`src/rtl/timing_gen.sv`:
```
// timing_gen: 4004 two-phase clock, subcycle, sync, phase-flag and sc/dc generator
module timing_gen #(
  parameter int CLK_DIV = 4
) (
  input  logic sysclk,
  input  logic poc_n,
  input  logic two_word,
  output logic clk1,
  output logic clk2,
  output logic sync,
  output logic a12,
  output logic a22,
  output logic a32,
  output logic m12,
  output logic m22,
  output logic x12,
  output logic x22,
  output logic x32,
  output logic sc,
  output logic dc
);
  localparam int DW = CLK_DIV > 1 ? $clog2(CLK_DIV) : 1;
  localparam logic [DW-1:0] DMAX = DW'(CLK_DIV - 1);
  logic [DW-1:0] div, div_n;
  logic [1:0] slot, slot_n;
  logic [2:0] sub, sub_n;
  logic [7:0] ph;
  logic dw, sw, a1_start;
  always_comb begin
    dw = div == DMAX;
    sw = dw && slot == 2'd3;
    div_n = dw ? '0 : div + DW'(1);
    slot_n = dw ? slot + 2'd1 : slot;
    sub_n = sw ? sub + 3'd1 : sub;
    a1_start = sw && sub == 3'd7;
  end
  always_ff @(posedge sysclk) begin
    if (!poc_n) begin
      div <= DMAX;
      slot <= 2'd3;
      sub <= 3'd7;
      clk1 <= 1'b0;
      clk2 <= 1'b0;
      sync <= 1'b0;
      ph <= '0;
      dc <= 1'b0;
      sc <= 1'b1;
    end else begin
      div <= div_n;
      slot <= slot_n;
      sub <= sub_n;
      clk1 <= slot_n == 2'd0;
      clk2 <= slot_n == 2'd2;
      sync <= sub_n == 3'd7;
      if (dw && slot == 2'd1) ph <= 8'd1 << sub_n;
      if (a1_start) begin
        dc <= ~dc & two_word;
        sc <= ~(~dc & two_word);
      end
    end
  end
  assign {x32, x22, x12, m22, m12, a32, a22, a12} = ph;
endmodule

```
`config.mk`:
```
export PLATFORM = asap7
export DESIGN_NAME = timing_gen
export DESIGN_NICKNAME = d
export VERILOG_FILES = /design/src/rtl/timing_gen.sv
export SDC_FILE = /design/constraint.sdc
export NUM_CORES = 1
export LEC_CHECK = 0
export ABC_AREA = 1
export BUFFER_PORTS_ARGS = -buffer_cell BUFx3_ASAP7_75t_R
export CAP_MARGIN = 20
export CORE_ASPECT_RATIO = 0.9
export CORE_UTILIZATION = 45
export CORNER = TC
export CTS_BUF_LIST = BUFx8_ASAP7_75t_R
export DETAILED_ROUTE_END_ITERATION = 8
export PLACE_DENSITY_LB_ADDON = 0.3
export SETUP_SLACK_MARGIN = 2.0
export SLEW_MARGIN = 20
export SYNTH_ARGS = -nofsm -noshare
export SYNTH_HDL_FRONTEND = slang
export SYNTH_SLANG_ARGS = --single-unit
```
`constraint.sdc`:
```
# times in ps, capacitances in fF
create_clock -name sysclk -period 258 [get_ports sysclk]
set_input_delay 77.4 -clock sysclk [delete_from_list [all_inputs] [get_ports sysclk]]
set_output_delay 77.4 -clock sysclk [all_outputs]
set_load 1 [all_outputs]
```
==> metrics, run 1 <==
routability congestion estimate=0.499; number of primary I/O pins=16; number of warnings issued by yosys=1; CTS Hold Bufs=0; CP max FO=7; Clock Tree Root=BUFx8_ASAP7_75t_R; Area growth syn-to-layout=22.3%; TritonCTS clock tree=done; clock period minus final worst setup slack=236 ps; final setup skew=1.96 ps; sequential share of the synthesized area=40.2%; clock buffer depth=2; post-synthesis async set-or-reset flop share=0%; final design utilization=58.3%; dominant register cell in the synthesized netlist=DFFHQNx1_ASAP7_75t_R; starting density of the core=47.7%; Multi-input gate area=7.38 um^2; final antenna diode count=0; Sinks on Clock Net=20; CTS H-tree depth=1; total via count after detailed routing=887; distinct cell type count after synthesis=19; Worst Setup End Kind=register; area taken by flip-flops and latches=5.83 um^2; clock slew at the register clock pins of the worst setup and hold paths=16 ps; Total Die Area=59.0 um^2; cell count after synthesis=113; Die X-Extent=7.99 um; startpoint type of the worst setup path=register; CP Class=register to register; number of port buffers=15; Yosys top cell area share=40.2%; total congestion overflow=0; Detail Placement HPWL=166 um; number of synthesized register bits=20; number of buffers inserted to repair setup after CTS=0; most common cell after layout, fill and taps aside=INVx1_ASAP7_75t_R; final hold violations=0; number of buffers created by CTS=3; share of post-route cells with drive strength above 1=28.4%; total setup violations reported at the end of the flow=0; number of global-route vias before repair=897; slew at the pin closest to its max-slew limit=72.9 ps; die outline height=7.39 um; synthesized cell area=14.5 um^2; first-pass detailed-route iteration total=2; most used cells in the layout excluding fill and tap cells=INVx1_ASAP7_75t_R, BUFx3_ASAP7_75t_R, DFFHQNx1_ASAP7_75t_R; row count=19; path type of the worst min-delay path=input pin to register; Worst R2R Setup Slack=22 ps; peak ir drop on the vdd network=0.00392 V; total nets after synthesis=116; setup repair after global routing missed its margin=false; first-pass GRT wire length=364 um; power per cell area=16700 mW/mm^2; number of nets still failing antenna checks after routing=0; normalized max-slew margin=77.2%; final cycle utilization of the critical path=91.5%; result of the run=finished, final reports clean; maximum number of pins on one net before global-route repair=13; required time reported for the critical path endpoint=291 ps; max-cap viol count=0; Peak Freq=4240 MHz; smallest hold slack=52.7 ps; Avg Synthesized Cell Area=0.129 um^2; initial DRC count=21; standby leakage power=15.3 nW; post-detailed-route DRC marker count=0; post-detailed-route wirelength per cell=1.19 um; source-to-sink clock delay at the later pin of the worst-skew pair=45 ps; aggregate routed wire length=204 um; vias per inst=5.16; worst endpoint data arrival time=269 ps; fillers=156; Resized Gates After CTS=0; cell types with the largest area share after synthesis=DFFHQNx1_ASAP7_75t_R, AOI21x1_ASAP7_75t_R, NAND2x1_ASAP7_75t_R; Final #Nets=138; aggregate negative setup slack=0 ps; final number of max-transition violations=0; global-route usage over all layers=4.95%; most area-hungry cell type in the Yosys netlist=DFFHQNx1_ASAP7_75t_R; Core Footprint=30.5 um^2
## metrics by stage
stage	cells	area (um^2)	total power, mW	setup WS [ps]
2_1_floorplan	113	14.5	0.207	22.5
3_3_place_gp	168	17.2	0.227	21.4
3_5_place_dp	168	17.2	0.227	18.2
4_1_cts	172	17.8	0.298	21.5
5_1_grt	172	17.8	0.305	12.9
6_report	172	17.8	0.296	22.0
## logic make-up after synthesis
logic type	Yosys count	synth area share, %
and+or+nand+nor	38	28.4
DFF	20	40.2
xor gates and xnor gates	5	5.52
buffers and inverters	27	9.04
AOI/OAI and AO/OA	23	16.9
## synthesized netlist by cell type, types with 3 or more instances
master / number
NAND2x1_ASAP7_75t_R: 12
AOI21x1_ASAP7_75t_R: 9
BUFx2_ASAP7_75t_R: 3
OAI21x1_ASAP7_75t_R: 6
AO21x1_ASAP7_75t_R: 8
XOR2x2_ASAP7_75t_R: 4
DFFHQNx1_ASAP7_75t_R: 20
NOR2x1_ASAP7_75t_R: 8
NAND3x1_ASAP7_75t_R: 6
INVx1_ASAP7_75t_R: 23
## flip-flops by register name, summed over array words and instances, names as in the netlist
| register | flops |
|---|---|
| clk1 | 1 |
| clk2 | 1 |
| dc | 1 |
| div | 2 |
| ph | 8 |
| sc | 1 |
| slot | 2 |
| sub | 3 |
| sync | 1 |
## worst paths after layout
check              start  depth (start not counted)      to
setup / recovery  div[0]                          6   ph[0]
hold / removal     poc_n                          2  sub[1]
setup reg to reg  div[0]                          6   ph[0]
hold reg to reg    ph[1]                          2   ph[1]
## final cells by class
class                   count  share of cell area, %
clock buffers               3                   2.96
well taps                  38                   6.24
repair buffers             21                   10.3
inverters                  23                   5.67
clock inverters             1                  0.411
multi-input cells          66                   41.5
flip-flops and latches     20                   32.8
## metal layers
| metal | share of wire [%] | GRT usage [%] | up-vias | routed length, um |
|---|---|---|---|---|
| M1 | - | - | 390 | - |
| M6 | 0 | 0 | 0 | 0 |
| M7 | 0 | 0 | - | 0 |
| M2 | 47 | 10.6 | 463 | 95 |
| M3 | 45 | 9.48 | 24 | 91 |
| M5 | 3.9 | 2.44 | 0 | 8 |
| M4 | 4.4 | 1.84 | 10 | 9 |
## where the power goes
part	total [mW]	internal [mW]	switching [mW]
Sequential	0.119	0.110	0.00835
Combinational	0.105	0.0427	0.0620
Clock	0.0725	0.0412	0.0313
## worst max-delay path, cell delays in order (launching register included)
cell and delay [ps]:
DFFHQNx1_ASAP7_75t_R 72, NOR2x2_ASAP7_75t_R 34, NAND2x2_ASAP7_75t_R 19, XOR2x2_ASAP7_75t_R 42
BUFx3_ASAP7_75t_R 27, NAND3x1_ASAP7_75t_R 13, AOI21x1_ASAP7_75t_R 13
Power figures use the tool's default switching activity.
==> inputs of run 2 (changes only) <==
CORE_ASPECT_RATIO = default   (was 0.9)
==> run 2 against run 1 <==
Against the previous run: global-route usage is 0.19 points lower; critical endpoint is now ph[7]; die area about the same; maximum frequency grew 7.1%; clock skew fell by 0.22 ps; largest power group unchanged.
==> metrics, run 2 (synthesis gave the netlist of run 1 again) <==
worst-case setup slack after placement=31.9 ps (+13.7 ps); final number of max-transition violations=0 (unchanged); Resized Gates After CTS=0 (unchanged); number of buffers inserted to repair setup after CTS=0 (unchanged); clock period minus final worst setup slack=220 ps (-15.6 ps); CTS Hold Bufs=0 (unchanged); most used cells in the layout excluding fill and tap cells=INVx1_ASAP7_75t_R, BUFx3_ASAP7_75t_R, DFFHQNx1_ASAP7_75t_R; post-detailed-route wirelength per cell=1.17 um (-1.1%); Core Footprint=30.3 um^2 (-0.48%); Worst Setup End Kind=register; fillers=171 (+9.6%); number of port buffers=15 (unchanged); result of the run=finished, final reports clean; Sinks on Clock Net=20 (unchanged); total congestion overflow=0 (unchanged); required time reported for the critical path endpoint=292 ps (about the same); max-cap viol count=0 (unchanged); aggregate negative setup slack=0 ps (unchanged); final design utilization=58.8% (+0.47 points); most common cell after layout, fill and taps aside=INVx1_ASAP7_75t_R; final hold violations=0 (unchanged); final cycle utilization of the critical path=85.4% (-6.1 points); maximum number of pins on one net before global-route repair=13 (unchanged); clock slew at the register clock pins of the worst setup and hold paths=16 ps (about the same); starting density of the core=47.9% (+0.23 points); maximum single-stage delay on the critical path=63 ps (-9 ps); Total Die Area=59.0 um^2 (about the same); power per cell area=16400 mW/mm^2 (-1.3%); CP max FO=7 (unchanged); largest registers in the final layout=ph (8), sub (3); die outline height=7.68 um (+4.0%); slew at the pin closest to its max-slew limit=70.2 ps (-2.71 ps); first-pass detailed-route iteration total=2 (unchanged); standby leakage power=15.3 nW (about the same); peak ir drop on the vdd network=0.00812 V (+110%); path type of the worst min-delay path=input pin to register; setup repair after global routing missed its margin=false; Area growth syn-to-layout=22.7%; Clock Tree Root=BUFx8_ASAP7_75t_R; initial DRC count=5 (-76%); Slowest cell on crit path=DFFHQNx1_ASAP7_75t_R; CTS H-tree depth=1 (unchanged); global-route usage over all layers=4.76% (-0.19 points); crit-path leading delay family=simple AND/OR/NAND/NOR gates; clock buffer depth=2 (unchanged); cells along the critical path=NOR2x2 -> NAND2x2 -> XOR2x2 -> NOR2x2 -> NAND2x2 -> AOI21x1; normalized max-slew margin=78.1% (+0.85 points); CP Class=register to register; final setup skew=1.73 ps (-0.223 ps); Largest Register=ph; worst setup slack after layout=37.6 ps (+15.6 ps); routability congestion estimate=0.495 (-0.82%); post-detailed-route DRC marker count=0 (unchanged); source-to-sink clock delay at the later pin of the worst-skew pair=45 ps (about the same); Final #Nets=138 (unchanged); number of buffers created by CTS=3 (unchanged); final antenna diode count=0 (unchanged); worst endpoint data arrival time=254 ps (-14 ps); Peak Freq=4540 MHz (+7.1%); Final Instance Area=17.8 um^2 (+0.33%); total via count after detailed routing=883 (-0.45%); TritonCTS clock tree=done; Bufs and invs on worst path=0 (-1); Largest register FFs=8 (unchanged); Detail Placement HPWL=166 um (unchanged); Die X-Extent=7.68 um (-3.8%); share of post-route cells with drive strength above 1=28.4% (unchanged); Placed Instance Area=17.2 um^2 (+0.34%); number of nets still failing antenna checks after routing=0 (unchanged); number of primary I/O pins=16 (unchanged); aggregate routed wire length=204 um (unchanged); number of global-route vias before repair=894 (-0.33%); total setup violations reported at the end of the flow=0 (unchanged); row count=20 (+1); first-pass GRT wire length=364 um (unchanged); vias per inst=5.07 (-1.6%); startpoint type of the worst setup path=register
-- run 2: per-layer routing --
layer / up-vias / wire [um] / track usage (%)
M2: 451 / 82 / 9.85
M3: 32 / 94 / 9.38
M6: 0 / 0 / 0
M5: 0 / 8 / 2.31
M7: - / 0 / 0
M4: 10 / 18 / 1.77
M1: 390 / - / -
-- run 2: final cells by class --
class | count | area [um^2] | share of cell area [%]
Clock buffer | 3 | 0.525 | 2.95
Multi-Input combinational cell | 66 | 7.38 | 41.4
Timing Repair Buffer | 21 | 1.84 | 10.3
Sequential cell | 20 | 5.83 | 32.7
Tap cell | 40 | 1.17 | 6.55
Clock inverter | 1 | 0.0729 | 0.409
Inverter | 23 | 1.01 | 5.65
-- run 2: final timing paths --
path / startpoint / endpoint / slack, ps / cells after the start
setup reg to reg: div[0] / ph[7] / 38 / 6
hold reg to reg: ph[1] / ph[1] / 66 / 2
setup / recovery: div[0] / ph[7] / 38 / 6
hold / removal: poc_n / div[0] / 53 / 2
-- run 2: where the power goes --
| part | leakage (nW) | switching, mW | internal [mW] |
|---|---|---|---|
| Sequential | 4.43 | 0.00859 | 0.110 |
| Combinational | 10.1 | 0.0610 | 0.0407 |
| Clock | 0.793 | 0.0310 | 0.0412 |
-- run 2: through the flow --
stage | power (mW) | hold WS [ps] | std cells
2_1_floorplan | 0.207 | 62.6 | 113
3_3_place_gp | 0.224 | 64.7 | 170
3_5_place_dp | 0.225 | 66.0 | 170
4_1_cts | 0.295 | 52.4 | 174
5_1_grt | 0.302 | 52.9 | 174
6_report | 0.293 | 52.6 | 174
==> inputs of run 3 (changes only) <==
CORE_UTILIZATION = 30   (was 45)
==> run 3 against run 2 <==
Against the previous run: core utilization is 20 points lower; register-to-register slack barely moved; sequential power about the same; routed wire length is 6.9% higher; clock skew grew 0.27 ps; clock power is 5.4% lower; sequential share of layout area shrank 0.71 points; setup slack lost 0.23 ps; hold slack improved by 0.38 ps; via count rose by 0.79%; design area grew 2.2%; critical endpoint is now ph[2]; largest power group unchanged.
==> metrics, run 3 (synthesis gave the netlist of run 1 again) <==
result of the run=finished, final reports clean; CP Class=register to register; row count=25 (+25%); setup repair after global routing missed its margin=false; clock buffer depth=2 (unchanged); worst setup slack after layout=37.4 ps (-0.230 ps); startpoint type of the worst setup path=register; total congestion overflow=0 (unchanged); aggregate routed wire length=218 um (+6.9%); number of primary I/O pins=16 (unchanged); final setup skew=2.00 ps (+0.269 ps); aggregate negative setup slack=0 ps (unchanged); worst-case setup slack after placement=33.6 ps (+1.70 ps); smallest hold slack=53.0 ps (+0.384 ps); Multi-input gate area=7.38 um^2 (unchanged); most used cells in the layout excluding fill and tap cells=INVx1_ASAP7_75t_R, BUFx3_ASAP7_75t_R, DFFHQNx1_ASAP7_75t_R; post-detailed-route DRC marker count=0 (unchanged); M4 Track Usage GR=2.36% (+0.59 points); Resized Gates After CTS=0 (unchanged); vias per inst=4.81 (-5.2%); Placed Instance Area=17.7 um^2 (+2.7%); number of nets still failing antenna checks after routing=0 (unchanged); initial DRC count=23 (+18); die outline height=8.96 um (+17%); Clock Tree Root=BUFx8_ASAP7_75t_R; max-cap viol count=0 (unchanged); Final Instance Area=18.2 um^2 (+2.2%); number of buffers inserted to repair setup after CTS=0 (unchanged); TritonCTS clock tree=done; global-route usage over all layers=3.75% (-1.0 points); CP max FO=7 (unchanged); Sinks on Clock Net=20 (unchanged); Core Footprint=46.7 um^2 (+54%); M2 GRT Util=8.46% (-1.4 points); Largest Register=ph; Final #Nets=140 (+1.4%); starting density of the core=31.1% (-17 points); CTS Hold Bufs=0 (unchanged); clock period minus final worst setup slack=221 ps (+0.230 ps); busiest grt layer=M2; total setup violations reported at the end of the flow=0 (unchanged); final design utilization=39.0% (-20 points); first-pass detailed-route iteration total=2 (unchanged); GR Layer Usage M3=6.94% (-2.4 points); source-to-sink clock delay at the later pin of the worst-skew pair=45 ps (about the same); peak ir drop on the vdd network=0.00334 V (-59%); Largest register FFs=8 (unchanged); clock slew at the register clock pins of the worst setup and hold paths=15 ps (about the same); Die X-Extent=8.96 um (+17%); number of cells in the finished layout apart from fillers=185 (+6.3%); maximum number of pins on one net before global-route repair=12 (-1); Comb pwr share=36.2% (+1.5 points); clock share of power=23.2% (-1.4 points); internal power of the cells=194 uW (+0.99%); Switching Power=99.9 uW (-0.76%); first-pass GRT wire length=377 um (+3.6%); path type of the worst min-delay path=input pin to register; Worst Setup End Kind=register; share of post-route cells with drive strength above 1=28.9% (+0.53 points); area taken by flip-flops and latches=5.83 um^2 (unchanged); fillers=211 (+23%); standby leakage power=15.5 nW (+1.0%); Area growth syn-to-layout=25.4%; final number of max-transition violations=0 (unchanged); largest registers in the final layout=ph (8), sub (3); routability congestion estimate=0.485 (-2.0%); power per cell area=16200 mW/mm^2 (-1.8%); final hold violations=0 (unchanged); final antenna diode count=0 (unchanged); sequential group share of total power=40.5% (about the same); total via count after detailed routing=890 (+0.79%); worst endpoint data arrival time=253 ps (about the same); final cycle utilization of the critical path=85.5% (+0.089 points); total power after layout=294 uW (+0.39%); number of port buffers=15 (unchanged); Total Die Area=80.2 um^2 (+36%); number of global-route vias before repair=864 (-3.4%); Detail Placement HPWL=174 um (+4.6%); number of buffers created by CTS=3 (unchanged); required time reported for the critical path endpoint=290 ps (about the same); normalized max-slew margin=78.5% (+0.40 points); Peak Freq=4530 MHz (-0.10%); CTS H-tree depth=1 (unchanged); post-detailed-route wirelength per cell=1.18 um (+0.51%); count of placed standard cells including taps=182 (+7.1%); slew at the pin closest to its max-slew limit=68.9 ps (-1.27 ps); switching part of the total power=34.0% (-0.39 points)
==> run 3: cell types whose count changed in the layout (fill, tap and decap cells not counted) <==
cell               before  now
INVx3_ASAP7_75t_R       1    0
BUFx3_ASAP7_75t_R      21   23
==> run 3: area by class of cell <==
class,instances,area share (%)
clock buffers,3,2.88
inverters,23,5.52
flip-flops and latches,20,32.0
repair buffers,23,11.0
well taps,50,8.01
multi-input cells,66,40.5
==> run 3: critical path, stage by stage, from the launching register on <==
cell                  delay, ps
DFFHQNx1_ASAP7_75t_R         62
NOR2x2_ASAP7_75t_R           30
NAND2x2_ASAP7_75t_R          14
XOR2x2_ASAP7_75t_R           51
BUFx3_ASAP7_75t_R            26
NAND3x1_ASAP7_75t_R          11
AOI21x1_ASAP7_75t_R          13
==> run 3: worst paths after layout <==
check	from	endpoint	slack, ps	depth (start not counted)
setup reg to reg	div[0]	ph[2]	37	6
setup / recovery	div[0]	ph[2]	37	6
hold / removal	poc_n	slot[1]	53	2
hold reg to reg	ph[1]	ph[1]	65	2
==> run 3: layer usage <==
layer | part of all wire (%) | wire length, um | up-vias
M1 | - | - | 393
M2 | 43 | 93 | 458
M3 | 47 | 102 | 27
M4 | 8.7 | 19 | 12
M5 | 0.92 | 2 | 0
M6 | 0 | 0 | 0
M7 | 0 | 0 | -
==> run 3: power by group through the flow <==
stage               Sequential (mW)  Combinational [mW]  Clock, mW
finish                        0.119               0.107     0.0683
global route                  0.120               0.112     0.0724
CTS                           0.119               0.108     0.0697
detailed placement            0.122               0.107          0
global placement              0.122               0.107          0
floorplan                     0.122              0.0849          0
